`src/rtl/pvr_vram_arb.sv`:
```
// VRAM command arbiter for three requesters with in-order read return.
// Define VRAM_ARB_RR_EN for round-robin arbitration; default is fixed 0>1>2.
module pvr_vram_arb #(
  parameter int READ_LAT = 1,
  parameter int NREQ     = 3
) (
  input  logic                 clock,
  input  logic                 reset_n,
  input  logic [NREQ-1:0]      req_rd,
  input  logic [NREQ-1:0]      req_wr,
  input  logic [24*NREQ-1:0]   req_addr,
  input  logic [32*NREQ-1:0]   req_wdata,
  output logic [NREQ-1:0]      req_ack,
  output logic [NREQ-1:0]      req_rvalid,
  output logic [31:0]          req_rdata,
  output logic                 vram_rd,
  output logic                 vram_wr,
  output logic [23:0]          vram_addr,
  output logic [31:0]          vram_dout,
  input  logic [31:0]          vram_din,
  input  logic                 vram_wait
);

  typedef enum logic [1:0] {
    IDLE,
    CMD,
    ACK
  } state_t;

  state_t              state_q, state_d;
  logic [1:0]          win_q, win_d;
  logic [23:0]         addr_q, addr_d;
  logic [31:0]         wdata_q, wdata_d;
  logic                wr_q, wr_d;
  logic                load;

  logic [23:0]         addr_a  [NREQ];
  logic [31:0]         wdata_a [NREQ];

  logic [NREQ-1:0]     excl;
  logic [NREQ-1:0]     pend;
  logic [1:0]          base;
  logic [2:0]          cand;
  logic [1:0]          sel;
  logic                found;

  logic                accept;
  logic                accept_rd;

  logic [READ_LAT-1:0] pv_q;
  logic [1:0]          pid_q [READ_LAT];
  logic [NREQ-1:0]     rvalid_q;
  logic [31:0]         rdata_q;

  for (genvar g = 0; g < NREQ; g++) begin : g_split
    assign addr_a[g]  = req_addr[24*g +: 24];
    assign wdata_a[g] = req_wdata[32*g +: 32];
  end

`ifdef VRAM_ARB_RR_EN
  logic [1:0] ptr_q;

  always_ff @(posedge clock or negedge reset_n) begin
    if (!reset_n) begin
      ptr_q <= 2'd2;
    end else if (accept) begin
      ptr_q <= win_q;
    end
  end

  assign base = (ptr_q == 2'd2) ? 2'd0 : ptr_q + 2'd1;
`else
  assign base = 2'd0;
`endif

  // The requester just acked still holds its request this cycle.
  always_comb begin
    excl  = (state_q == ACK) ? (NREQ'(1) << win_q) : '0;
    pend  = (req_rd | req_wr) & ~excl;
    found = 1'b0;
    sel   = 2'd0;
    cand  = 3'd0;
    for (int k = 0; k < NREQ; k++) begin
      cand = {1'b0, base} + 3'(k);
      if (cand >= 3'(NREQ)) begin
        cand = cand - 3'(NREQ);
      end
      if (!found && pend[cand[1:0]]) begin
        found = 1'b1;
        sel   = cand[1:0];
      end
    end
  end

  assign accept    = (state_q == CMD) && !vram_wait;
  assign accept_rd = accept && !wr_q;

  always_comb begin
    state_d = state_q;
    win_d   = win_q;
    addr_d  = addr_q;
    wdata_d = wdata_q;
    wr_d    = wr_q;
    load    = 1'b0;
    unique case (state_q)
      IDLE, ACK: begin
        if (found) begin
          load    = 1'b1;
          state_d = CMD;
        end else begin
          state_d = IDLE;
        end
      end
      CMD: begin
        if (!vram_wait) begin
          state_d = ACK;
        end
      end
      default: state_d = IDLE;
    endcase
    if (load) begin
      win_d   = sel;
      addr_d  = addr_a[sel];
      wdata_d = wdata_a[sel];
      wr_d    = req_wr[sel];
    end
  end

  always_ff @(posedge clock or negedge reset_n) begin
    if (!reset_n) begin
      state_q <= IDLE;
      win_q   <= 2'd0;
      addr_q  <= 24'd0;
      wdata_q <= 32'd0;
      wr_q    <= 1'b0;
    end else begin
      state_q <= state_d;
      win_q   <= win_d;
      addr_q  <= addr_d;
      wdata_q <= wdata_d;
      wr_q    <= wr_d;
    end
  end

  // Requester IDs travel alongside the VRAM read latency.
  always_ff @(posedge clock or negedge reset_n) begin
    if (!reset_n) begin
      pv_q     <= '0;
      for (int i = 0; i < READ_LAT; i++) begin
        pid_q[i] <= 2'd0;
      end
      rvalid_q <= '0;
      rdata_q  <= 32'd0;
    end else begin
      pv_q[0]  <= accept_rd;
      pid_q[0] <= win_q;
      for (int i = 1; i < READ_LAT; i++) begin
        pv_q[i]  <= pv_q[i-1];
        pid_q[i] <= pid_q[i-1];
      end
      rvalid_q <= '0;
      if (pv_q[READ_LAT-1]) begin
        rvalid_q <= NREQ'(1) << pid_q[READ_LAT-1];
        rdata_q  <= vram_din;
      end
    end
  end

  assign vram_rd    = (state_q == CMD) && !wr_q;
  assign vram_wr    = (state_q == CMD) && wr_q;
  assign vram_addr  = addr_q;
  assign vram_dout  = wdata_q;
  assign req_ack    = (state_q == ACK) ? (NREQ'(1) << win_q) : '0;
  assign req_rvalid = rvalid_q;
  assign req_rdata  = rdata_q;

endmodule

```
`config.mk`:
```
export PLATFORM = ihp-sg13g2
export DESIGN_NAME = pvr_vram_arb
export DESIGN_NICKNAME = d
export VERILOG_FILES = /design/src/rtl/pvr_vram_arb.sv
export SDC_FILE = /design/constraint.sdc
export NUM_CORES = 1
export LEC_CHECK = 0
export ABC_AREA = 0
export BUFFER_PORTS_ARGS = -buffer_cell sg13g2_buf_4
export CELL_PAD_IN_SITES_DETAIL_PLACEMENT = 0
export CELL_PAD_IN_SITES_GLOBAL_PLACEMENT = 2
export CORE_MARGIN = 20
export CORE_UTILIZATION = 33
export CTS_BUF_LIST = sg13g2_buf_16
export DETAILED_ROUTE_END_ITERATION = 12
export PLACE_DENSITY = 0.91
export REMOVE_ABC_BUFFERS = 1
export SYNTH_ARGS = -nofsm -noshare
export SYNTH_HDL_FRONTEND = slang
export SYNTH_SLANG_ARGS = --single-unit
```
`constraint.sdc`:
```
create_clock -name clock -period 3.54 [get_ports clock]
set_input_delay 0.885 -clock clock [delete_from_list [all_inputs] [get_ports clock]]
set_output_delay 0.885 -clock clock [all_outputs]
set_load 0.05 [all_outputs]
```
==> impl.org, run 1 <==
** Outcome
- The flow ran to the end, but the final reports show violations.
- Failing checks :: max-fanout violations

** Critical path
- STA classifies the critical path endpoint as a flop.
- For this run, the slowest stage of the critical path takes 210 ps.
- Chain of cells forming the critical path :: buf_4 > inv_1 > a22oi_1 > or3_1 > buf_1 > buf_1 > buf_1 > buf_1 > a21oi_1 > a21oi_2
- The critical path contains buffers and inverters numbering 6 combined.
- Nature of the critical path startpoint :: input port
- Crit-path slowest cell :: sg13g2_buf_1
- On the critical path the largest part of the delay comes from buffers and inverters.
- At the worst endpoint, the arrival time is 2360 ps.
- Type of the worst setup path :: input port to flop
- Along the worst path, the maximum fanout reaches 8.
- Counting stages on the worst path, the most repeated cell is sg13g2_buf_1.
- Data required time of the critical path :: 3630 ps

** STA
- Number of failing setup endpoints in the final timing report :: 0
- Worst setup skew after layout :: 4.78 ps
- Smallest setup slack after layout :: 1270 ps
- RSZ-0062 raised after global routing :: no
- Slew HR :: 89.6%
- Transition time at the pin with the least slew margin :: 261 ps
- The max-fanout violation count was 1.
- Final critical-path required period :: 2270 ps
- The final number of hold-violating endpoints came to 0.
- Static timing analysis puts the maximum clock frequency at 441 MHz.
- The number of slew-limit violations in the final report came to 0.
- Final critical-path share of the clock period :: 64.1%

** Power and ir drop
- Summing internal, switching and leakage power gives 0.00613 W.
- The internal power of the cells totals 0.00395 W.
- Across the VDD grid, the largest voltage drop is 0.00384 V.
- Sw power :: 0.00217 W
- Sequential share of power :: 40.1%
- Clock power frac :: 17.2%
- Comb power frac :: 42.8%
- Power density over the cells :: 388 mW/mm2
- Summed over all cells, the static leakage comes to 1090 nW.
- Of the total power, the share spent switching nets is 35.4%.

** Detailed routing
- For this block, the via count after detailed routing is 5656.
- Metal4 wirelength from detailed routing :: 614 um
- The routed design has 32800 um of wire.
- For this run, design rule violations remaining after detail routing come to 0.
- The detail route stage leaves a number of antenna-violating nets equal to 0.
- Number of detailed-route iterations in the first pass :: 4
- Metal3 layer wire length in the routed design :: 16300 um
- Routed wirelength normalized by instance count :: 34.1 um
- For this block, the initial DRC count from the detailed router was 259.
- After detailed routing, the number of vias per cell comes to 5.89.
- Wire length on Metal2 :: 15900 um

** Layout
- ANT cells :: 0
- Area grow syn2layout :: 50.2%
- Ratio of cells with drive above 1 in the final layout :: 35.9%
- After the last flow step, the layout net total stands at 1158.

** Synthesis
- #FFs+latches synth :: 99
- Summed instance area of the synthesized netlist :: 0.0105 mm2
- Count of warnings emitted by yosys :: 1
- The synthesized netlist contains 22 unique library cells.
- Synth Instances :: 583
- Portion of the post-synthesis area used by sequential elements :: 46.1%
- Syn Area/Cell :: 18.1 um2

** GRT
- For this run, the total global-route usage over all layers was measured as 9.08%.
- Metal2 is the most crowded layer.
- Global route overflow :: 0
- First-pass GRT wire length :: 48200 um
- The initial antenna violation count came to 0.
- Global routing consumed, on the Metal4 layer, 0.0829% of the routing resources.
- Global-route track usage on Metal3 :: 16.1%
- The via count of the first global-routing pass came to 6247.
- Metal2 Resource Use GR :: 20.6%
- Entering global routing, the biggest net connects 17 pins.

** Worst hold path
- The worst hold path belongs to the class flop to flop.

** Clock network
- Clock-pin slew was measured on the worst setup and hold paths at 30 ps.
- Clock sink count :: 99
- The clock passes through at most 2 buffers.
- Postcts setup bufs :: 0
- TritonCTS clock tree :: done
- TritonCTS buffer count :: 17
- CTS built an H-tree with a depth of 4.
- Clock latency on the worst-skew pair, taken at its later pin, is 220 ps.
- Number of hold buffers added after CTS :: 0
- Once the clock tree was built, the resizer swapped 0 gates to a different size.
- CTS placed an instance of sg13g2_buf_16 at the clock tree root.

** Placed design
- Worst slack, placed :: 1050 ps
- Buffers added on ports :: 304
- Post-DP HPWL :: 28100 um
- Routability-driven placement finished with a final weighted congestion of 0.622.

** Die
- The die is 219 um tall.
- Effective utilization at floorplan :: 34.0%
- Row generation in the floorplan step produced 46 rows.
- Boundary Pins :: 305
- TAP cells :: 0
- Total Die Area :: 0.0478 mm2
- In this run the standard cell core region covers 0.0310 mm2.
- From left edge to right edge, the die measures 219 um.

** Job
- The tool flagged a number of max-cap violations equal to 0.
power groups by stage:
stage	Combinational, W	Sequential, W	Clock [W]
2_1_floorplan	0.000709	0.00323	0
3_3_place_gp	0.00263	0.00245	0
3_5_place_dp	0.00263	0.00247	0
4_1_cts	0.00265	0.00246	0.00107
5_1_grt	0.00279	0.00250	0.00111
6_report	0.00262	0.00245	0.00105
kinds of logic (layout without fill, tap and decap cells):
family / count (synthesis) / count (layout) / synth area share (%)
and+or+nand+nor: 22 / 22 / 1.91
muxes: 89 / 89 / 15.3
AOI/OAI and AO/OA: 241 / 241 / 25.9
buffers and inverters: 132 / 509 / 10.8
DFF: 99 / 99 / 46.1
per-layer routing:
layer,share of wire [%],up-vias
Metal5,0,-
Metal4,1.9,0
Metal3,50,90
Metal2,48,2580
Metal1,-,2986
cells in the mapped netlist, drive strengths merged:
cell    instances  share of area (%)
and3            1               0.12
or3             1               0.12
mux2           89                 15
buf            71                7.6
a22oi          58                6.0
nor2            7               0.48
a221oi         56                7.7
and2            5               0.43
inv            61                3.2
nand2b          1              0.086
nor3            4               0.34
o21ai           3               0.26
nor2b           3               0.33
a21oi         120                 11
a21o            4               0.48
dfrbpq         99                 46
final timing paths:
| path | end | slack [ps] | cells after the start | from |
|---|---|---|---|---|
| min reg2reg | req_rvalid[0] | 250 | 1 | pid_q[1] |
| min | req_rvalid[0] | 250 | 1 | pid_q[1] |
| max | vram_dout[6] | 1270 | 10 | req_wr[2] |
| max in group asynchronous | req_rdata[27] | 1830 | 5 | reset_n |
| max reg2reg | vram_dout[6] | 1560 | 10 | state_q[1] |
| min in group asynchronous | req_rdata[25] | 850 | 1 | reset_n |
final cells by class:
class | count | area [um2]
Multi-Input combinational cell | 352 | 4540
Inverter | 61 | 332
Fill cell | 1762 | 15200
Timing Repair Buffer | 418 | 5240
Clock buffer | 17 | 771
Sequential cell | 99 | 4850
Clock inverter | 13 | 70.8
layout by cell type (no fill, tap or decap), drive strengths merged, types with 4 or more instances in the layout:
| master | n |
|---|---|
| nor2 | 7 |
| and2 | 5 |
| a22oi | 58 |
| nor3 | 4 |
| a21o | 4 |
| a21oi | 120 |
| a221oi | 56 |
| mux2 | 89 |
| inv | 74 |
| buf | 435 |
| dfrbpq | 99 |
state kept, by name (all words and copies together), names as in the netlist:
name / cells
wr_q: 1
win_q: 2
vram_dout: 32
state_q: 2
vram_addr: 24
pv_q: 1
req_rvalid: 3
pid_q: 2
req_rdata: 32
through the flow:
stage / instance area, um2 / utilization [%] / setup TNS, ps / hold WS [ps] / std cells
after CTS: 15800 / 51.0 / 0 / 237 / 960
final: 15800 / 51.0 / 0 / 253 / 960
after detailed placement: 15000 / 48.3 / 0 / 249 / 930
after global placement: 15000 / 48.3 / 0 / 240 / 930
after global routing: 15800 / 51.0 / 0 / 266 / 960
after floorplan: 9720 / - / -656 / 222 / 512
worst reg2reg max path, delay by kind of cell, from the launching register on:
kind,cells,stage delay (ps)
buffers and inverters,6,1040
AO/OA/AOI/OAI,3,400
flip-flops,1,200
AND/OR/NAND/NOR,1,200
Power figures use the tool's default switching activity.
==> inputs of run 2 (changes only) <==
--- a/config.mk
+++ b/config.mk
@@ -10,10 +10,10 @@
 export CELL_PAD_IN_SITES_DETAIL_PLACEMENT = 0
 export CELL_PAD_IN_SITES_GLOBAL_PLACEMENT = 2
 export CORE_MARGIN = 20
-export CORE_UTILIZATION = 33
+export CORE_UTILIZATION = 27
 export CTS_BUF_LIST = sg13g2_buf_16
 export DETAILED_ROUTE_END_ITERATION = 12
-export PLACE_DENSITY = 0.91
+export PLACE_DENSITY = 0.79
 export REMOVE_ABC_BUFFERS = 1
 export SYNTH_ARGS = -nofsm -noshare
 export SYNTH_HDL_FRONTEND = slang
==> constraint.sdc (replaced) <==
create_clock -name clock -period 2 [get_ports clock]
set_input_delay 0.5 -clock clock [delete_from_list [all_inputs] [get_ports clock]]
set_output_delay 0.5 -clock clock [all_outputs]
set_load 0.05 [all_outputs]
==> impl.org, run 2 (synthesized netlist as in run 1, its figures left out) <==
** Critical path
- Tracing the worst setup path back leads to its startpoint at state_q[1].
- STA puts the critical path data arrival time at 1730 ps.
- The number of cells on the worst reg-to-reg path is 9.
- STA classifies the critical path endpoint as a flop.
- The worst register-to-register path begins at state_q[1].
- Nature of the critical path startpoint :: flop
- End point of the critical path :: vram_dout[11]
- Along the worst path, the maximum fanout reaches 8.
- Capturing point of the worst reg2reg path :: vram_dout[11]
- The critical path is of the flop to flop type.
- Data required time of the critical path :: 2090 ps
- R2r setup slk :: 370 ps

** Power and ir drop
- Comb power frac :: 43.3%
- Clock power frac :: 17.1%
- Sequential share of power :: 39.6%
- Leakage power figure :: 1510 nW
- The worst-case IR drop observed on VDD is 0.0109 V.
- In this run the power spent charging and discharging nets is 0.00391 W.
- Internal power comes to 0.00707 W.
- In this run the power density over the cells is 685 mW/mm2.
- Net switching is 35.6% of the power.

** Placed design
- Summed over all nets, the half-perimeter wirelength after detailed placement is 30100 um.
- Final weighted congestion in routability-driven placement :: 0.600
- Input and output buffers added on the ports amount to 304.
- Cell count after placement :: 939

** Die
- The floorplan step defined a die boundary enclosing 0.0564 mm2.
- In this run the core area contains 51 standard-cell rows.
- For this configuration, the core starts out at a cell density of 27.7%.
- Horiz. Die Dim :: 237 um
- The core region is 0.0380 mm2.
- TAP cells :: 0
- The die is 237 um tall.
- Boundary Pins :: 305

** Layout
- The repair_antennas step left the layout with diodes totalling 0.
- Summing all multi-input logic gate instances after layout gives 0.00454 mm2.
- Final instance count without filler cells :: 969
- The post-route netlist has 37.9% of its cells at a drive strength greater than 1.
- The library cells used most frequently in the layout, excluding fill and tap cells, are sg13g2_buf_4 (307), sg13g2_buf_1 (100), sg13g2_a21oi_1 (99), sg13g2_dfrbpq_1 (99), sg13g2_mux2_1 (89).
- Registers take 0.00485 mm2.
- Area grow syn2layout :: 52.3%
- The library cell used most frequently in the layout, excluding fill and tap cells, is sg13g2_buf_4.
- After the last flow step, the layout net total stands at 1167.
- Fill cells in the final layout number 2346.

** Detailed routing
- Routed wirelength normalized by instance count :: 36.6 um
- The first detailed-routing pass took 4 iterations.
- The detail route stage leaves a number of antenna-violating nets equal to 0.
- Violation count after the first detailed-routing iteration :: 306
- Final wirelength :: 35500 um
- After detailed routing, the number of vias per cell comes to 5.86.
- Summing over every cut layer, the via total after detailed routing is 5677.
- For this run, design rule violations remaining after detail routing come to 0.

** GRT
- Global-route usage over all layers :: 8.09%
- First-pass GRT wire length :: 49800 um
- Antenna violations before repair :: 0
- Pin count of the biggest net entering global routing :: 17
- Global route overflow :: 0
- Number of global-route vias before repair :: 6248

** STA
- The max-fanout violation count came to 1.
- Slew HR :: 88.7%
- Worst setup skew after layout :: 2.06 ps
- Final critical-path share of the clock period :: 81.7%
- Setup violations remaining at the end of the flow were counted as 0.
- Setup repair after global routing left no endpoint under its margin.
- Final number of max-transition violations :: 0
- Count of final hold-check violations :: 0
- Timing would allow up to 612 MHz.
- Final critical-path required period :: 1630 ps
- In the final timing run, aggregate negative setup slack is 0 ps.
- At the pin with the least slew margin, the transition time is 282 ps.

** Worst hold path
- Count of cells along the worst hold path :: 1
- Worst hold-check path type :: flop to flop

** Outcome
- The checks that failed: max-fanout violations.
- The run finished, with violations left.

** Clock network
- For this design, the CTS-stage hold fixing added 0 buffers.
- TritonCTS created 17 clock buffers.
- Post-CTS timing repair inserted 0 buffers for setup.
- Buffer cell driving the clock tree root :: sg13g2_buf_16
- The clock tree synthesis step divided the H-tree into 4 levels.
- For the worst-skew pair, the clock arrives at the later sink with an insertion delay of 220 ps.
- Gates resized during post-CTS repair numbered 0.
- Maximum buffer depth of the clock tree :: 2
- Clock slew at reported path FFs :: 30 ps
- TritonCTS clock tree :: done
- Clock sink count :: 99

** Job
- MaxCap Viol Count :: 0
run 2: cell types whose count changed in the layout (fill, tap and decap cells not counted):
cell          change
sg13g2_buf_4      +3
sg13g2_buf_1     -13
sg13g2_buf_2     +12
sg13g2_buf_8      +7
run 2: critical path, stage by stage (launching register included):
cell and delay [ps]:
sg13g2_dfrbpq_1 190, sg13g2_nor2b_2 210, sg13g2_buf_2 160, sg13g2_buf_4 120, sg13g2_buf_1 160, sg13g2_buf_1 200
sg13g2_a221oi_1 110, sg13g2_mux2_1 140, sg13g2_a22oi_1 130, sg13g2_a21oi_2 80
run 2: worst min path at each step:
stage | start | endpoint | slack (ps)
2_1_floorplan | win_q[1] | pid_q[1] | 220
3_3_place_gp | pid_q[1] | req_rvalid[0] | 240
3_5_place_dp | pid_q[1] | req_rvalid[0] | 240
4_1_cts | pid_q[1] | req_rvalid[0] | 240
5_1_grt | pid_q[0] | req_rvalid[0] | 260
6_report | pid_q[1] | req_rvalid[0] | 250
run 2: cell type report:
cell class	count	share of cell area [%]
multi-input combinational	352	28.3
sequential	99	30.3
clock inverter	13	0.441
timing repair buffer	427	34.1
clock buffer	17	4.81
inverter	61	2.07
run 2: layer usage:
| layer | part of all wire, % | global-route usage, % | vias to the layer above | wire length [um] |
|---|---|---|---|---|
| Metal1 | - | - | 3011 | - |
| Metal2 | 49 | 18.3 | 2599 | 17300 |
| Metal3 | 50 | 14.4 | 67 | 17800 |
| Metal4 | 1.1 | 0.0311 | 0 | 390 |
| Metal5 | 0 | 0 | - | 0 |
run 2: power groups by stage:
stage	sequential (W)	combinational (W)	clock, W
2_1_floorplan	0.00572	0.00125	0
3_3_place_gp	0.00435	0.00479	0
3_5_place_dp	0.00437	0.00479	0
4_1_cts	0.00436	0.00481	0.00193
5_1_grt	0.00443	0.00506	0.00200
6_report	0.00435	0.00475	0.00188
run 2: stage by stage:
| step | hold slack (ps) | total power (W) | area (um2) | setup slack (ps) | utilization [%] |
|---|---|---|---|---|---|
| after floorplan | 222 | 0.00697 | 9720 | -1230 | - |
| after CTS | 245 | 0.0111 | 16000 | 368 | 42.1 |
| after global routing | 262 | 0.0115 | 16000 | 214 | 42.1 |
| after global placement | 242 | 0.00914 | 15200 | 171 | 39.9 |
| final | 249 | 0.0110 | 16000 | 366 | 42.1 |
| after detailed placement | 242 | 0.00916 | 15200 | 135 | 39.9 |
==> inputs of run 3 (changes only) <==
--- a/config.mk
+++ b/config.mk
@@ -5,15 +5,15 @@
 export SDC_FILE = /design/constraint.sdc
 export NUM_CORES = 1
 export LEC_CHECK = 0
-export ABC_AREA = 0
+export ABC_AREA = 1
 export BUFFER_PORTS_ARGS = -buffer_cell sg13g2_buf_4
 export CELL_PAD_IN_SITES_DETAIL_PLACEMENT = 0
 export CELL_PAD_IN_SITES_GLOBAL_PLACEMENT = 2
 export CORE_MARGIN = 20
-export CORE_UTILIZATION = 27
+export CORE_UTILIZATION = 28
 export CTS_BUF_LIST = sg13g2_buf_16
 export DETAILED_ROUTE_END_ITERATION = 12
-export PLACE_DENSITY = 0.79
+export PLACE_DENSITY = 0.85
 export REMOVE_ABC_BUFFERS = 1
 export SYNTH_ARGS = -nofsm -noshare
 export SYNTH_HDL_FRONTEND = slang
==> constraint.sdc (replaced) <==
create_clock -name clock -period 1.7 [get_ports clock]
set_input_delay 0.425 -clock clock [delete_from_list [all_inputs] [get_ports clock]]
set_output_delay 0.425 -clock clock [all_outputs]
set_load 0.05 [all_outputs]
==> impl.org, run 3 <==
** Synthesis
- A synthesized cell averages 13.8 um2.
- Fraction of post-synthesis cell area in the top cell type by area :: 47.3%
- Synthesis produced a netlist whose cell count is 745.
- Summed over all instances, the cell type with the most area after synthesis is sg13g2_dfrbpq_1.
- For this run, the register share of the synthesized area comes to 47.3%.
- Sorting the synthesized cells by how often they occur yields sg13g2_nand2_1 (411), sg13g2_nand3_1 (121), sg13g2_dfrbpq_1 (99), sg13g2_mux2_1 (32), sg13g2_buf_1 (30).
- In the post-synthesis netlist, the cell with the most instances is sg13g2_nand2_1.
- By area the synthesized netlist is led by sg13g2_dfrbpq_1 (47%), sg13g2_nand2_1 (29%), sg13g2_nand3_1 (11%).
- Summed instance area of the synthesized netlist :: 0.0103 mm2
- The number of different library cells used by synthesis comes to 20.
- The synthesized design contains 99 register bits.
- For this run, the leading register cell type out of synthesis is sg13g2_dfrbpq_1.
- For this run, the number of Yosys warnings is 1.

** Critical path
- STA classifies the critical path endpoint as a flop.
- Cell count along the critical path :: 11
- Setup slack on the worst reg-to-reg path comes out at 230 ps.
- Worst flop-to-flop path startpoint :: state_q[0]
- For the worst flop-to-flop path, the logic depth is 11.
- Data required time of the critical path :: 1800 ps
- Maximum fanout count along the critical path :: 8
- The worst register-to-register path ends at vram_dout[27].
- Crit path arrival time :: 1570 ps
- The most critical setup path has its startpoint at state_q[0].
- Cell class contributing the biggest share of worst-path delay :: simple AND/OR/NAND/NOR gates
- In this design, the stage delay of the slowest critical-path cell is 200 ps.
- The signal on the critical path passes through inv_2 > nand2_1 > o21ai_1 > nand3_1 > a21oi_2 > nand2_1 > buf_4 > buf_2 > buf_1 > nand3_1 > nand2_1.
- On the critical path, the stage with the largest delay is an instance of sg13g2_dfrbpq_1.
- STA classifies the critical path startpoint as a flop.
- Worst path buffer plus inverter count :: 4
- The critical path ends at vram_dout[27].
- The critical path is of the flop to flop type.
- Most used cell, CP :: sg13g2_nand2_1

** Power and ir drop
- Net switching is 34.7% of the power.
- In this run, the clock network consumes 17.1% of the power.
- The internal portion of the total power is 0.00840 W.
- Comb power frac :: 43.4%
- Sequential cells account for 39.5% of the total power.
- In this run the static leakage power is 1330 nW.
- Power density over the cells :: 802 mW/mm2
- The analysis attributes to net switching a power of 0.00447 W.
- Largest voltage drop on the vdd net :: 0.0318 V

** Clock network
- Buffers inserted to repair hold after CTS numbered 0.
- Clock sink count :: 99
- Maximum buffer depth of the clock tree :: 2
- Insertion delay to the later sink of the worst-skew pair :: 220 ps
- Gates resized during post-CTS repair numbered 0.
- Buffer cell driving the clock tree root :: sg13g2_buf_16
- TritonCTS buffer count :: 17
- TritonCTS built the clock tree.
- Maximum level of the CTS H-tree :: 4
- Postcts setup bufs :: 0
- Clock-pin slew was measured on the worst setup and hold paths at 30 ps.

** Layout
- ANT cells :: 0
- Final cell utilization of the core :: 45.4%
- Most frequent cells in the layout :: sg13g2_nand2_1 (411), sg13g2_buf_4 (311), sg13g2_nand3_1 (121)
- For this run, the post-layout net count is 1335.
- Compared with the post-synthesis result, the final layout area differs by 56.5%.
- The post-route netlist has 32.4% of its cells at a drive strength greater than 1.
- The library cell used most frequently in the layout, excluding fill and tap cells, is sg13g2_nand2_1.

** Placed design
- Final weighted congestion in routability-driven placement :: 0.646
- Prior to clock tree synthesis, the placed netlist has a worst setup slack of 35.3 ps.
- Input and output buffers added on the ports amount to 304.
- Post-DP HPWL :: 28700 um

** STA
- In this run the tightest slew margin relative to its limit is 91.3%.
- Final critical-path share of the clock period :: 86.4%
- Final number of max-transition violations :: 0
- Smallest setup slack after layout :: 231 ps
- The final number of hold-violating endpoints came to 0.
- Final critical-path required period :: 1470 ps
- Setup repair after global routing left no endpoint under its margin.
- The max-fanout violation count was 1.
- Across the routed clock network, the largest skew measured is 3.94 ps.
- Across all hold checks on the routed design, the worst slack comes to 238 ps.
- Maximum achievable frequency :: 681 MHz
- At the pin with the least slew margin, the transition time is 219 ps.
- Number of failing setup endpoints in the final timing report :: 0

** Detailed routing
- Total via count after detailed routing :: 5754
- Number of detailed-route iterations in the first pass :: 4
- Final wirelength :: 33200 um
- After detailed routing, the average wire length per cell comes to 29.2 um.
- Number of vias per cell :: 5.06
- DRC :: 0
- The count of nets left with antenna violations once routing finished came out at 0.
- Violation count after the first detailed-routing iteration :: 171

** GRT
- Entering global routing, the biggest net connects 17 pins.
- For this run the aggregate overflow at the end of global routing stands at 0.
- The initial antenna violation count is 0.
- For this run, the total global-route usage over all layers was measured as 8.24%.
- The first global-routing pass estimated 49000 um of wire.
- The via count of the first global-routing pass was 6276.

** Die
- The flow inserted 0 tap cells.
- Horiz. Die Dim :: 231 um
- Site row count :: 49
- Die span in y :: 231 um
- In this run the count of I/O pins placed on the die edge is 305.
- Total Die Area :: 0.0535 mm2
- Effective utilization at floorplan :: 29.0%
- The core region is 0.0354 mm2.

** Worst hold path
- Hold_sp :: win_q[1]
- Worst hold-check path type :: flop to flop
- Count of cells along the worst hold path :: 0

** Outcome
- Failing checks :: max-fanout violations
- The flow ran to the end, but the final reports show violations.

** Job
- MaxCap Viol Count :: 0
run 3: area by class of cell:
| class | instances | area [um2] |
|---|---|---|
| Clock inverter | 13 | 70.8 |
| Fill cell | 2236 | 19300 |
| Sequential cell | 99 | 4850 |
| Clock buffer | 17 | 771 |
| Inverter | 11 | 65.3 |
| Multi-Input combinational cell | 580 | 4820 |
| Timing Repair Buffer | 417 | 5470 |
run 3: cell families after synthesis:
family / Yosys count / share of synthesized area [%]
AOI/OAI and AO/OA: 3 / 0.318
buffers and inverters: 66 / 5.75
DFF: 99 / 47.3
muxes: 32 / 5.66
and+or+nand+nor: 545 / 41.0
run 3: how the worst min path moves through the flow:
stage	to	slack (ps)
final	pid_q[1]	240
after global routing	pid_q[1]	250
after CTS	pid_q[1]	230
after detailed placement	pid_q[1]	230
after global placement	pid_q[1]	230
after floorplan	pid_q[0]	210
run 3: power by group through the flow:
stage               registers, W  clock network [W]  logic, W
global route             0.00517            0.00233   0.00598
finish                   0.00509            0.00220   0.00558
floorplan                0.00666                  0   0.00148
detailed placement       0.00511                  0   0.00563
CTS                      0.00510            0.00224   0.00565
global placement         0.00510                  0   0.00562
run 3: per-layer routing:
metal   wire [um]  up-vias  GRT usage [%]  share of wire (%)
Metal2      15900     2499           17.9                 48
Metal4        127        2              0               0.38
Metal3      17100       30           15.2                 52
Metal1          -     3223              -                  -
Metal5          7        -              0              0.021
run 3: through the flow:
stage               cell area, um2  TNS, ps  instances  total power [W]
detailed placement           15200        0       1107           0.0107
finish                       16000        0       1137           0.0129
CTS                          16000        0       1137           0.0130
global route                 16000        0       1137           0.0135
global placement             15200        0       1105           0.0107
floorplan                     9730  -134530        690          0.00813
